<file path="src/rtl/wave_capture_pkg.sv">
// rtl/wave_capture_pkg.sv - shared state encoding, defaults and sample conversion for wave_capture
package wave_capture_pkg;

   localparam int DEFAULT_SAMPLES  = 256;
   localparam int DEFAULT_DECIMATE = 1;

   typedef enum logic [1:0] {
      ST_ARMED  = 2'd0,
      ST_ACTIVE = 2'd1,
      ST_WAIT   = 2'd2
   } state_t;

   // Signed PCM high byte to offset-binary display byte (midscale = 0x80).
   function automatic logic [7:0] to_offset8(input logic [7:0] hi_byte);
      return {~hi_byte[7], hi_byte[6:0]};
   endfunction

endpackage

</file>
<file path="src/rtl/zero_crossing_detector.sv">
// rtl/zero_crossing_detector.sv - flags a negative-to-non-negative step between consecutive accepted samples
module zero_crossing_detector (
   input  logic clk,
   input  logic reset,
   input  logic clear,
   input  logic sample_valid,
   input  logic sample_sign,
   output logic trigger
);

   logic prev_sign;
   logic prev_valid;

   // Only the sign of the previous sample matters for the crossing test.
   always_ff @(posedge clk or negedge reset) begin
      if (!reset) begin
         prev_sign  <= 1'b0;
         prev_valid <= 1'b0;
      end else if (clear) begin
         prev_sign  <= 1'b0;
         prev_valid <= 1'b0;
      end else if (sample_valid) begin
         prev_sign  <= sample_sign;
         prev_valid <= 1'b1;
      end
   end

   assign trigger = sample_valid & prev_valid & prev_sign & ~sample_sign;

endmodule

</file>
<file path="src/rtl/wave_capture.sv">
// rtl/wave_capture.sv - triggered, decimated audio capture into a double-buffered display RAM
module wave_capture
   import wave_capture_pkg::*;
#(
   parameter int SAMPLES  = DEFAULT_SAMPLES,
   parameter int DECIMATE = DEFAULT_DECIMATE
) (
   input  logic        clk,
   input  logic        reset,
   input  logic        new_sample_ready,
   input  logic [15:0] new_sample_in,
   input  logic        display_idle,
   output logic        write_enable,
   output logic [8:0]  write_address,
   output logic [7:0]  write_sample,
   output logic        read_index,
   output logic        capture_done
);

   localparam logic [7:0] LAST_INDEX = 8'(SAMPLES - 1);
   localparam logic [3:0] DEC_LAST   = 4'(DECIMATE - 1);

   state_t     state;
   state_t     state_next;
   logic [3:0] dec_cnt;
   logic [7:0] index;
   logic [7:0] wr_index;
   logic       accept;
   logic       trigger;
   logic       write_now;
   logic       done_now;
   logic       swap_now;
   logic       unused_low_bits;

   // The display only resolves the top byte of each sample.
   assign unused_low_bits = ^new_sample_in[7:0];

   assign accept   = new_sample_ready && (state != ST_WAIT) && (dec_cnt == 4'd0);
   assign wr_index = (state == ST_ARMED) ? 8'd0 : index;

   zero_crossing_detector u_zero_crossing (
      .clk          (clk),
      .reset        (reset),
      .clear        (state != ST_ARMED),
      .sample_valid (accept && (state == ST_ARMED)),
      .sample_sign  (new_sample_in[15]),
      .trigger      (trigger)
   );

   always_ff @(posedge clk or negedge reset) begin
      if (!reset) begin
         state <= ST_ARMED;
      end else begin
         state <= state_next;
      end
   end

   always_comb begin
      state_next = state;
      case (state)
         ST_ARMED:  if (trigger) state_next = ST_ACTIVE;
         ST_ACTIVE: if (accept && (index == LAST_INDEX)) state_next = ST_WAIT;
         ST_WAIT:   if (display_idle) state_next = ST_ARMED;
         default:   state_next = ST_ARMED;
      endcase
   end

   always_comb begin
      write_now = 1'b0;
      done_now  = 1'b0;
      swap_now  = 1'b0;
      case (state)
         ST_ARMED:  write_now = trigger;
         ST_ACTIVE: begin
            write_now = accept;
            done_now  = accept && (index == LAST_INDEX);
         end
         ST_WAIT:   swap_now = display_idle;
         default:   ;
      endcase
   end

   // Decimation phase restarts from zero for every new arm.
   always_ff @(posedge clk or negedge reset) begin
      if (!reset) begin
         dec_cnt <= 4'd0;
      end else if (state == ST_WAIT) begin
         dec_cnt <= 4'd0;
      end else if (new_sample_ready) begin
         dec_cnt <= (dec_cnt == DEC_LAST) ? 4'd0 : dec_cnt + 4'd1;
      end
   end

   always_ff @(posedge clk or negedge reset) begin
      if (!reset) begin
         index <= 8'd0;
      end else if ((state == ST_ARMED) && trigger) begin
         index <= 8'd1;
      end else if ((state == ST_ACTIVE) && accept) begin
         index <= (index == LAST_INDEX) ? 8'd0 : index + 8'd1;
      end
   end

   always_ff @(posedge clk or negedge reset) begin
      if (!reset) begin
         read_index <= 1'b0;
      end else if (swap_now) begin
         read_index <= ~read_index;
      end
   end

   // Capture always targets the bank the display is not reading.
   always_ff @(posedge clk or negedge reset) begin
      if (!reset) begin
         write_enable  <= 1'b0;
         capture_done  <= 1'b0;
         write_address <= 9'd0;
         write_sample  <= 8'd0;
      end else begin
         write_enable <= write_now;
         capture_done <= done_now;
         if (write_now) begin
            write_address <= {~read_index, wr_index};
            write_sample  <= to_offset8(new_sample_in[15:8]);
         end
      end
   end

endmodule
</file>
<file path="config.mk">
export PLATFORM = asap7
export DESIGN_NAME = wave_capture
export DESIGN_NICKNAME = d
export VERILOG_FILES = /design/src/rtl/wave_capture_pkg.sv /design/src/rtl/zero_crossing_detector.sv /design/src/rtl/wave_capture.sv
export SDC_FILE = /design/constraint.sdc
export NUM_CORES = 1
export LEC_CHECK = 0
export BUFFER_PORTS_ARGS = -buffer_cell BUFx2_ASAP7_75t_R
export CORE_MARGIN = 1.2
export CORE_UTILIZATION = 59
export CORNER = BC
export DETAILED_ROUTE_END_ITERATION = 6
export PLACE_DENSITY = 0.85
export SLEW_MARGIN = 40
export SYNTH_ARGS = -nofsm -noshare
export SYNTH_HDL_FRONTEND = slang
export SYNTH_SLANG_ARGS = --single-unit
export TNS_END_PERCENT = 30
</file>
<file path="constraint.sdc">
# times in ps, capacitances in fF
create_clock -name clk -period 340 [get_ports clk]
set_clock_uncertainty 10 [all_clocks]
set_input_delay 68 -clock clk [delete_from_list [all_inputs] [get_ports clk]]
set_output_delay 68 -clock clk [all_outputs]
set_load 1 [all_outputs]
</file>
Word level (Yosys, flattened, before mapping)
Cells that the tools add are included.

word-level totals
  bits of input ports = 20
  register bits after elaboration = 36
  word-level logic and storage cells = 55

operators by class
  reductions and logical operators = 13
  bitwise gates (word level) = 5
  equality and inequality tests = 7
  multiplexer cells = 18
  $add $sub $neg = 2

operators by type and width
  operator             number
  $mux 8               4
  $mux 4               3
  $add 8x1->8 const B  1
  $eq 8x8->1 const B   1
  $ne 2x2->1 const B   4
  $reduce_bool 2->1    4
  $logic_and 1x1->1    6
  $mux 1               6
  $mux 2               3
  $pmux 2 s3           1
  $add 4x1->4 const B  1
  $logic_not 4->1      1
  $and 1x1->1          3
  $reduce_and 3->1     1
  $eq 2x1->1 const B   1
  $eq 2x2->1 const B   1
  $logic_not 2->1      1
  $not 1->1            2
  $pmux 1 s2           1

Longest topological paths before layout
Gate-level depths: netlist of the first run.

  word-level depth = 9
  mapped depth = 7
  mapped depth without buffers = 5

Cells and area by module
A second synthesis of the first run with hierarchy kept.

unflattened totals
  cell total of the unflattened synthesis = 167
  area total of the unflattened synthesis = 24.976 µm²

modules (own cells, without submodules)
  module                  instances  cells an instance  area an instance (µm²)
  wave_capture            1          155                23.445
  zero_crossing_detector  1          12                 1.531

Least setup slack after synthesis of the first run
No wires, ideal clock.

  path type = input port to flip-flop
  start = input new_sample_in[15]
  end = register write_address[8]
  arrival = 183.0 ps
  path slack = 132.3 ps
  stages on the path = 7
  path buffers = 2
  cell sequence = OA31x2 > OR5x1 > BUFx6f > INVx3 > BUFx6f > AND2x2 > AO21x2

between the ends
  longest elaborated chain between the ends = 3

ends and longest elaborated chain
  what                  RTL line                      source
  from (decl)           wave_capture.sv:11            input logic [15:0] new_sample_in,
  $not 1->1             zero_crossing_detector.sv:28  assign trigger = sample_valid & prev_valid & prev_sign & ~sample_sign;
  $and 1x1->1           zero_crossing_detector.sv:28
  $pmux 1 s2            wave_capture.sv:72            case (state)
  to (signal assigned)  wave_capture.sv:123           write_address <= {~read_index, wr_index};
  to (decl)             wave_capture.sv:14            output logic [8:0] write_address,

No other way between the ends.
A chain may end at the register's enable or synchronous reset.

Worst setup path after layout of the first run
  start = register state[0]
  end = register write_address[1]

between the ends
  longest elaborated chain between the ends = 8
  elaborated cells on any way between the ends = 11

ends and longest elaborated chain
  what                            RTL line                      source
  from (decl)                     wave_capture.sv:23            state_t state;
  from (signal assigned)          wave_capture.sv:54            state <= state_next;
  $ne 2x2->1                      wave_capture.sv:38            assign accept = new_sample_ready && (state != ST_WAIT) && (dec_cnt == 4'd0);
  $logic_and 1x1->1 (2 in a row)  wave_capture.sv:38
  $logic_and 1x1->1               wave_capture.sv:45            .sample_valid (accept && (state == ST_ARMED)),
  $and 1x1->1 (3 in a row)        zero_crossing_detector.sv:28
  $pmux 1 s2                      wave_capture.sv:72

Several ways; a longest one is shown, not always the timed one.

==> results.json, run 1 <==
{
  "grt_pass1_wl_um": 685,
  "rows": 23,
  "overflow": 0,
  "cp.required_ps": 356,
  "dpl.hpwl_um": 297,
  "rsz0062_at_grt": "false",
  "seq_area_frac_synth": 0.528,
  "drc": 0,
  "syn_to_final_growth_pct": 19.9,
  "synth_area_sq_um": 25.8,
  "die-height_um": 9.02,
  "layout-drive-gt1-share": 0.318,
  "multi_input_area_sq_um": 9.86,
  "cp_num_buf_inv": 1,
  "layout_commonest_cell": "BUFx2",
  "vias_per_cell": 6.01,
  "clkSinkCount": 36,
  "dieArea_sq_um": 81.3,
  "critPathKind": "flip-flop to flip-flop",
  "synth_warnings": 1,
  "die_x_um": 9.02,
  "holdBufCountCts": 0,
  "setup_viol": 0,
  "place_congestion": 0.518,
  "synth_cells": 171,
  "clk_root_buffer_cell": "BUFx2",
  "clkPwrFrac": 0.162,
  "hold_violations": 0,
  "min_path_type": "flip-flop to flip-flop",
  "ir_drop_mv": 5.60,
  "finalSetupTns_ps": 0,
  "crit_path_max_incr_delay_ps": 57,
  "clkLatencyLatePin_ps": 38,
  "synth-seq-cells": 36,
  "internal_power_uw": 385,
  "start_util": 0.637,
  "p_comb_frac": 0.389,
  "clkSlewWorstSetupHoldPaths_ps": 23,
  "wl_per_cell_um": 1.43,
  "drv_cap": 0,
  "antennaDiodeCount": 0,
  "cts_tree": "built",
  "crit_arrival_ps": 238,
  "ios": 40,
  "p_leak_uw": 0.0133,
  "power_switching_share": 0.363,
  "fillers": 224,
  "core-area_sq_um": 40.6,
  "slowest_stage": "DFFASRHQNx1",
  "crit_path_cell_trace": "OA31x2, OR5x1, BUFx3, OR3x1, OAI21x1",
  "vias": 1714,
  "period_minus_slack_ps": 222,
  "cts_buffer_depth": 2,
  "drt_first_pass_iters": 4,
  "crit_path_max_fanout": 27,
  "final_cell_mix": "37 x BUFx2, 36 x DFFASRHQNx1, 36 x TIEHIx1",
  "cp-start-kind": "flip-flop",
  "cts_buffers": 5,
  "drt_iter0_drc": 34,
  "slew_viol_final": 0,
  "detail-route-antenna-nets": 0,
  "tightest_slew_ps": 116,
  "utilization": 0.764,
  "outcome": "finished clean",
  "h-tree-depth": 2,
  "path_delay_family": "simple AND/OR/NAND/NOR gates",
  "drt-total-wl_um": 407,
  "cts_resized": 0,
  "p_per_area_nw_per_um2": 19500,
  "power_frac_seq": 0.449,
  "syn_area_per_cell_sq_um": 0.151,
  "track_usage": 0.0669,
  "cp-end-kind": "flip-flop",
  "max_clock_freq_ghz": 4.50,
  "grt_pass1_vias": 1592,
  "nets": 258,
  "fin_crit_sh": 0.653,
  "relSlewSlack": 0.639,
  "port_buffers": 31,
  "p_sw_uw": 220,
  "layout.area.seq_sq_um": 13.6,
  "postCtsSetupRepairBufs": 0,
  "yosys.cell_types.count": 29,
  "grt_max_degree": 37
}
## layout make-up
| class | count | share of cell area |
|---|---|---|
| Multi-Input combinational cell | 94 | 0.318 |
| Clock buffer | 7 | 0.0216 |
| Tap cell | 46 | 0.0433 |
| Sequential cell | 36 | 0.440 |
| Tie cell | 36 | 0.0508 |
| Clock inverter | 1 | 0.00235 |
| Inverter | 33 | 0.0475 |
| Timing Repair Buffer | 32 | 0.0758 |
## per-stage QoR
| step | worst slack, ps | hold WS [ps] | instances | area (sq um) | total power, uW |
|---|---|---|---|---|---|
| final | 118 | 28.0 | 285 | 31.0 | 605 |
| after global routing | 114 | 29.2 | 285 | 31.0 | 628 |
| after CTS | 118 | 28.3 | 285 | 31.0 | 608 |
| after detailed placement | 97.1 | 28.0 | 277 | 30.2 | 513 |
| after global placement | 97.2 | 27.6 | 277 | 30.2 | 510 |
| after floorplan | 132 | 26.9 | 206 | 27.4 | 464 |
## power by group through the flow
stage	registers [uW]	logic, uW	clock network, uW
after floorplan	271	193	0
after global placement	276	234	0
after detailed placement	277	236	0
after CTS	272	237	98.8
after global routing	276	249	103
final	272	235	98.0
## per-layer routing
| metal | vias to the layer above | share of wire | routed length, um | global-route usage |
|---|---|---|---|---|
| M7 | - | 0 | 0 | 0 |
| M6 | 0 | 0 | 0 | 0 |
| M5 | 0 | 0.044 | 18 | 0.0253 |
| M4 | 22 | 0.12 | 47 | 0.0295 |
| M3 | 108 | 0.47 | 192 | 0.126 |
| M2 | 931 | 0.37 | 149 | 0.150 |
| M1 | 653 | - | - | - |
## Yosys cell counts
| cell type | instances | share of area |
|---|---|---|
| AO21x1 | 4 | 0.014 |
| AND3x1 | 6 | 0.020 |
| OAI21x1 | 14 | 0.063 |
| XOR2x2 | 1 | 0.0062 |
| NAND2x1 | 5 | 0.017 |
| OA211x2 | 4 | 0.018 |
| BUFx2 | 2 | 0.0056 |
| AOI21x1 | 2 | 0.0090 |
| AO21x2 | 6 | 0.024 |
| AO31x2 | 1 | 0.0090 |
| OR5x1 | 2 | 0.0090 |
| BUFx3 | 1 | 0.0034 |
| OA31x2 | 1 | 0.0085 |
| OR2x2 | 6 | 0.020 |
| AO22x1 | 1 | 0.0051 |
| INVx1 | 32 | 0.054 |
| BUFx6f | 4 | 0.023 |
| AOI22x1 | 2 | 0.011 |
| DFFASRHQNx1 | 36 | 0.53 |
| OR3x1 | 17 | 0.058 |
| OA21x2 | 4 | 0.016 |
| INVx3 | 1 | 0.0028 |
| AND4x1 | 1 | 0.0040 |
| AND5x1 | 1 | 0.0045 |
| NOR2x1 | 2 | 0.0068 |
| TIEHIx1 | 1 | 0.0017 |
| NOR3x1 | 2 | 0.012 |
| XNOR2x2 | 2 | 0.012 |
| AND2x2 | 10 | 0.034 |
## cells by family after synthesis
| group | share of synthesized area |
|---|---|
| AND/OR/NAND/NOR | 0.186 |
| buffers and inverters | 0.0886 |
| AO/OA/AOI/OAI | 0.177 |
| flip-flops | 0.528 |
| XOR/XNOR | 0.0186 |
| other | 0.00169 |
## flip-flops by register name (all words and copies together), names as in the netlist
name	cells
dec_cnt	4
read_index	1
state	2
u_zero_crossing.prev_sign	1
write_enable	1
write_address	9
u_zero_crossing.prev_valid	1
capture_done	1
index	8
write_sample	8
## final timing paths
path | from | to | slack (ps) | depth (start not counted)
max in group asynchronous | reset | state[0] | 259 | 1
hold reg to reg | write_address[7] | write_address[7] | 28 | 1
setup reg to reg | state[0] | write_address[1] | 118 | 5
min in group asynchronous | reset | write_address[2] | 36 | 1
setup / recovery | state[0] | write_address[1] | 118 | 5
hold / removal | write_address[7] | write_address[7] | 28 | 1
Note: power is estimated with default switching activity, not from simulation.
==> run 2, diff against run 1 <==
--- a/config.mk
+++ b/config.mk
@@ -5,12 +5,13 @@
 export SDC_FILE = /design/constraint.sdc
 export NUM_CORES = 1
 export LEC_CHECK = 0
+export ABC_AREA = 1
 export BUFFER_PORTS_ARGS = -buffer_cell BUFx2_ASAP7_75t_R
 export CORE_MARGIN = 1.2
-export CORE_UTILIZATION = 59
+export CORE_UTILIZATION = 51
 export CORNER = BC
 export DETAILED_ROUTE_END_ITERATION = 6
-export PLACE_DENSITY = 0.85
+export PLACE_DENSITY = 0.78
 export SLEW_MARGIN = 40
 export SYNTH_ARGS = -nofsm -noshare
 export SYNTH_HDL_FRONTEND = slang
==> constraint.sdc (replaced) <==
# times in ps, capacitances in fF
create_clock -name clk -period 190 [get_ports clk]
set_clock_uncertainty 10 [all_clocks]
set_input_delay 38 -clock clk [delete_from_list [all_inputs] [get_ports clk]]
set_output_delay 38 -clock clk [all_outputs]
set_load 1 [all_outputs]
==> run 2 against run 1 <==
Compared with the run above: worst hold slack lost 23 ps; register-to-register slack worse by 110 ps; sequential cell count unchanged; maximum frequency increased by 21%; global-route usage down 1.3 points; setup slack got worse by 110 ps; clock-buffer cell count unchanged; critical path depth rose by 2.
==> results.json, run 2 <==
{
  "async_flop_share": 1.00,
  "ir_drop_mv": 5.87,
  "seq_area_frac_synth": 0.473,
  "relSlewSlack": 0.648,
  "drv_cap": 0,
  "clkLatencyLatePin_ps": 38,
  "drt-total-wl_um": 412,
  "crit_path_max_incr_delay_ps": 55,
  "die-height_um": 9.92,
  "cts_buffer_depth": 2,
  "final_cell_mix": "45 x BUFx2, 39 x INVx1, 36 x DFFASRHQNx1, 36 x TIEHIx1, 25 x OAI21x1",
  "slew_viol_final": 0,
  "synth_largest_area_cell": "DFFASRHQNx1",
  "r2r_slack_ps": 6,
  "cp_num_buf_inv": 2,
  "layout_commonest_cell": "BUFx2",
  "min_path_type": "input pin to asynchronous set/reset pin",
  "port_buffers": 31,
  "placed_cells": 328,
  "synth_most_common_cell": "INVx1",
  "core-area_sq_um": 54.3,
  "largest_reg_flops": 9,
  "grt_max_degree": 37,
  "clkSinkCount": 36,
  "ios": 40,
  "crit_path_max_fanout": 14,
  "top_register": "write_address",
  "synth_top_cells_by_count": "39 x INVx1, 36 x DFFASRHQNx1, 25 x OAI21x1, 24 x NAND2x1, 22 x NOR2x1",
  "post-place-ws_ps": 3.97,
  "fin_cells": 351,
  "finalInstanceArea_sq_um": 37.0,
  "largestRegisters": "write_address: 9 flops, index: 8 flops, write_sample: 8 flops",
  "cp-end-kind": "flip-flop",
  "layout-drive-gt1-share": 0.343,
  "syn_area_per_cell_sq_um": 0.146,
  "cp-start-kind": "flip-flop",
  "cts_tree": "built",
  "rsz0062_at_grt": "false",
  "synth_cells": 198,
  "rows": 27,
  "start_util": 0.531,
  "fin_crit_sh": 0.968,
  "p_total_uw": 1140,
  "synth_area_sq_um": 28.9,
  "finalSetupTns_ps": 0,
  "drt_iter0_drc": 12,
  "detail-route-antenna-nets": 0,
  "outcome": "finished clean",
  "synth-seq-cells": 36,
  "p_per_area_nw_per_um2": 30800,
  "antennaDiodeCount": 0,
  "vias": 1829,
  "track_usage": 0.0544,
  "ys.flop_type": "DFFASRHQNx1",
  "max_clock_freq_ghz": 5.44,
  "p_leak_uw": 0.0188,
  "r2r_cells": 7,
  "grt_pass1_vias": 1616,
  "dpl.hpwl_um": 321,
  "nets": 316,
  "dieArea_sq_um": 98.4,
  "tightest_slew_ps": 113,
  "critPathKind": "flip-flop to flip-flop",
  "path_delay_family": "flip-flops",
  "clkSlewWorstSetupHoldPaths_ps": 23,
  "slowest_stage": "DFFASRHQNx1",
  "drt_first_pass_iters": 2,
  "synth_warnings": 1,
  "yosysTopAreaCellShare": 0.473,
  "placed_area_sq_um": 34.8,
  "syn_to_final_growth_pct": 28.1,
  "period_minus_slack_ps": 184,
  "cts_buffers": 5,
  "hold_violations": 0,
  "crit_path_cell_trace": "AND2x2, NAND2x1, AOI21x1, BUFx10, BUFx3, NAND2x2, OAI21x1",
  "die_x_um": 9.92,
  "h-tree-depth": 2,
  "cp.required_ps": 205,
  "place_congestion": 0.522,
  "clk_root_buffer_cell": "BUFx2",
  "drc": 0,
  "r2r_end": "write_sample[1]",
  "yosys.cell_types.count": 26,
  "r2r_start": "state[0]",
  "crit_arrival_ps": 199,
  "grt_pass1_wl_um": 700,
  "overflow": 0,
  "setup_ws_ps": 6.14,
  "yosys-top-cells-area": "DFFASRHQNx1 47%, OAI21x1 10%, NAND2x1 7.3%, NOR2x1 6.7%, NAND2x2 6.6%",
  "setup_viol": 0,
  "vias_per_cell": 5.21,
  "wl_per_cell_um": 1.17
}
run 2: cell count changes after synthesis, moves of 4 or more:
cell	change
NAND2x2	+13
OR3x1	-17
AND3x1	-5
NAND2x1	+19
AND2x2	-7
XOR2x2	+4
AO21x2	-5
OR2x2	-6
NOR2x1	+20
INVx1	+7
OAI21x1	+11
run 2: cell type report:
cell class / instances / area [sq um]
fill: 298 / 17.4
sequential: 36 / 13.6
multi-input combinational: 114 / 12.5
timing repair buffer: 62 / 5.15
inverter: 41 / 1.82
tap: 54 / 1.57
tie: 36 / 1.57
clock buffer: 7 / 0.671
clock inverter: 1 / 0.0729
run 2: timing repair:
item	4_1_cts	5_1_grt
hold endpoints to repair	2	6
gates resized for setup	0	1
setup endpoints to repair	0	3
hold buffers	2	6
setup buffers	0	7
run 2: stage by stage:
| stage | hold slack [ps] | util |
|---|---|---|
| final | 5.44 | 0.680 |
| after global routing | 4.59 | 0.680 |
| after global placement | 27.6 | 0.641 |
| after CTS | 0.0185 | 0.658 |
| after floorplan | 11.1 | - |
| after detailed placement | 28.0 | 0.641 |
run 2: how the worst max path moves through the flow:
| stage | end | depth (start not counted) | startpoint | slack (ps) |
|---|---|---|---|---|
| 2_1_floorplan | index[0] | 7 | dec_cnt[0] | 9 |
| 3_3_place_gp | write_sample[7] | 8 | new_sample_ready | 5 |
| 3_5_place_dp | write_sample[7] | 8 | new_sample_ready | 4 |
| 4_1_cts | write_sample[7] | 7 | state[1] | 2 |
| 5_1_grt | index[0] | 7 | state[1] | 1 |
| 6_report | write_sample[1] | 7 | state[0] | 6 |
run 2: where the power goes:
part | internal (uW) | switching [uW]
registers | 411 | 87.9
logic | 245 | 220
clock network | 80.4 | 93.5
run 2: cell families (layout without fill, tap and decap cells):
family / after synthesis / count (layout) / synth area share
AND/OR/NAND/NOR: 68 / 68 / 0.243
buffers and inverters: 47 / 111 / 0.0940
AO/OA/AOI/OAI: 41 / 41 / 0.161
flip-flops: 36 / 36 / 0.473
XOR/XNOR: 5 / 5 / 0.0278
other: 1 / 36 / 0.00152
run 2: layer usage:
| metal | track usage | vias up | wire, um |
|---|---|---|---|
| M5 | 0.0231 | 0 | 15 |
| M7 | 0 | - | 0 |
| M3 | 0.0974 | 91 | 195 |
| M4 | 0.0156 | 15 | 41 |
| M2 | 0.132 | 967 | 160 |
| M6 | 0 | 0 | 0 |
| M1 | - | 756 | - |
==> run 3, diff against run 2 <==
--- a/config.mk
+++ b/config.mk
@@ -11,6 +11,7 @@
 export CORE_UTILIZATION = 51
 export CORNER = BC
 export DETAILED_ROUTE_END_ITERATION = 6
+export MAX_ROUTING_LAYER = M5
 export PLACE_DENSITY = 0.78
 export SLEW_MARGIN = 40
 export SYNTH_ARGS = -nofsm -noshare
==> run 3 against run 2 <==
Compared with the run above: cell count down 0.85%; maximum frequency down 0.86%; setup slack worse by 1.6 ps; sequential power about the same; utilization down 0.32 points; combinational power about the same; critical path depth up 1; clock power about the same; global-route usage up 2.0 points; power about the same; sequential cell count unchanged; die area unchanged; critical path type unchanged; critical endpoint is now index[4]; highest routed layer unchanged.
==> results.json, run 3 (synthesized netlist as in run 2, its figures left out) <==
{
  "grt_pass1_vias": 1665,
  "rows": 27,
  "grt_pass1_wl_um": 727,
  "relSlewSlack": 0.628,
  "antennaDiodeCount": 0,
  "core-area_sq_um": 54.3,
  "power_frac_seq": 0.438,
  "track_usage": 0.0741,
  "setup_viol": 0,
  "start_util": 0.531,
  "fin_crit_sh": 0.976,
  "h-tree-depth": 2,
  "tightest_slew_ps": 119,
  "max_clock_freq_ghz": 5.39,
  "drt_first_pass_iters": 2,
  "ir_drop_mv": 4.91,
  "largestRegisters": "write_address: 9 flops, index: 8 flops, write_sample: 8 flops",
  "cp-start-kind": "flip-flop",
  "crit_path_max_incr_delay_ps": 51,
  "internal_power_uw": 737,
  "clkLatencyLatePin_ps": 38,
  "drc": 0,
  "dieArea_sq_um": 98.4,
  "drv_cap": 0,
  "fin_cells": 348,
  "layout_commonest_cell": "BUFx2",
  "period_minus_slack_ps": 185,
  "cts_buffers": 5,
  "p_sw_uw": 400,
  "m3_length_um": 197,
  "critPathKind": "flip-flop to flip-flop",
  "die-height_um": 9.92,
  "port_buffers": 31,
  "vias": 1830,
  "clkSlewWorstSetupHoldPaths_ps": 23,
  "crit_path_max_fanout": 7,
  "syn_to_final_growth_pct": 27.5,
  "utilization": 0.677,
  "die_x_um": 9.92,
  "hold_violations": 0,
  "power_switching_share": 0.352,
  "vias_per_cell": 5.26,
  "nets": 314,
  "p_per_area_nw_per_um2": 30900,
  "grt_max_degree": 37,
  "drt_iter0_drc": 34,
  "placed_cells": 330,
  "crit_arrival_ps": 201,
  "top_register": "write_address",
  "ios": 40,
  "slew_viol_final": 0,
  "place_congestion": 0.553,
  "clk_root_buffer_cell": "BUFx2",
  "slowest_stage": "DFFASRHQNx1",
  "detail-route-antenna-nets": 0,
  "top_layer_used": "M5",
  "cp-end-kind": "flip-flop",
  "min_path_type": "input pin to asynchronous set/reset pin",
  "final_cell_mix": "44 x BUFx2, 39 x INVx1, 36 x DFFASRHQNx1, 36 x TIEHIx1, 25 x OAI21x1",
  "m4_length_um": 26,
  "clkPwrFrac": 0.152,
  "outcome": "finished clean",
  "wl_per_cell_um": 1.22,
  "dpl.hpwl_um": 327,
  "overflow": 0,
  "cts_tree": "built",
  "fillers": 305,
  "layout-drive-gt1-share": 0.340,
  "cts_buffer_depth": 2,
  "clkSinkCount": 36,
  "drt-total-wl_um": 425,
  "p_leak_uw": 0.0186,
  "p_comb_frac": 0.410,
  "m2_length_um": 183,
  "cp.required_ps": 205,
  "largest_reg_flops": 9,
  "path_common_cell": "AOI21x1",
  "crit_path_cell_trace": "INVx2, AOI21x1, NAND2x2, AOI21x1, BUFx3, BUFx3, AOI21x1, NOR2x1"
}
[run 3: what timing repair did]
action	4_1_cts	5_1_grt
hold buffers	1	7
setup buffers	0	3
hold endpoints to repair	1	7
endpoints found under the setup margin	0	8
resized for setup	0	3
[run 3: metal layers]
metal	vias to the layer above	track usage
M7	-	-
M6	0	-
M5	0	0.0269
M4	16	0.0160
M3	70	0.103
M2	993	0.134
M1	751	-
[run 3: cell type report]
type                       count  area, sq um  area share
sequential                    36         13.6       0.371
multi-input combinational    114         12.5       0.340
timing repair buffer          60         4.94       0.134
inverter                      41         1.82      0.0495
tap                           54         1.57      0.0428
tie                           36         1.57      0.0428
clock buffer                   7        0.714      0.0194
[run 3: worst max-delay path: cells and delay by family (launching register included)]
kind | cells | cell delay, ps
flip-flops | 1 | 51
buffers and inverters | 3 | 47
AO/OA/AOI/OAI | 3 | 43
AND/OR/NAND/NOR | 2 | 20
[run 3: through the flow]
step	setup slack [ps]	TNS, ps	hold slack [ps]	instance area, sq um	total power, uW
4_1_cts	2.73	0	0.295	35.8	1140
6_report	4.55	0	4.75	36.8	1140
3_3_place_gp	5.83	0	27.6	35.0	961
2_1_floorplan	8.64	0	11.1	30.4	805
3_5_place_dp	4.13	0	28.0	35.0	969
5_1_grt	-0.0866	-0.0866	3.68	36.8	1190
[run 3: final timing paths]
kind / slack, ps / cells after the start / endpoint / start
setup / recovery: 5 / 8 / index[4] / state[1]
hold reg to reg: 28 / 1 / write_sample[1] / write_sample[1]
min in group clk: 6 / 3 / state[1] / display_idle
hold / removal: 5 / 1 / write_sample[1] / reset
max in group asynchronous: 138 / 1 / state[0] / reset
setup reg to reg: 5 / 8 / index[4] / state[1]
[run 3: power by group through the flow]
stage,clock (uW),sequential [uW],combinational (uW)
floorplan,0,514,290
global route,185,507,494
CTS,176,499,463
global placement,0,505,456
finish,173,498,466
detailed placement,0,508,461
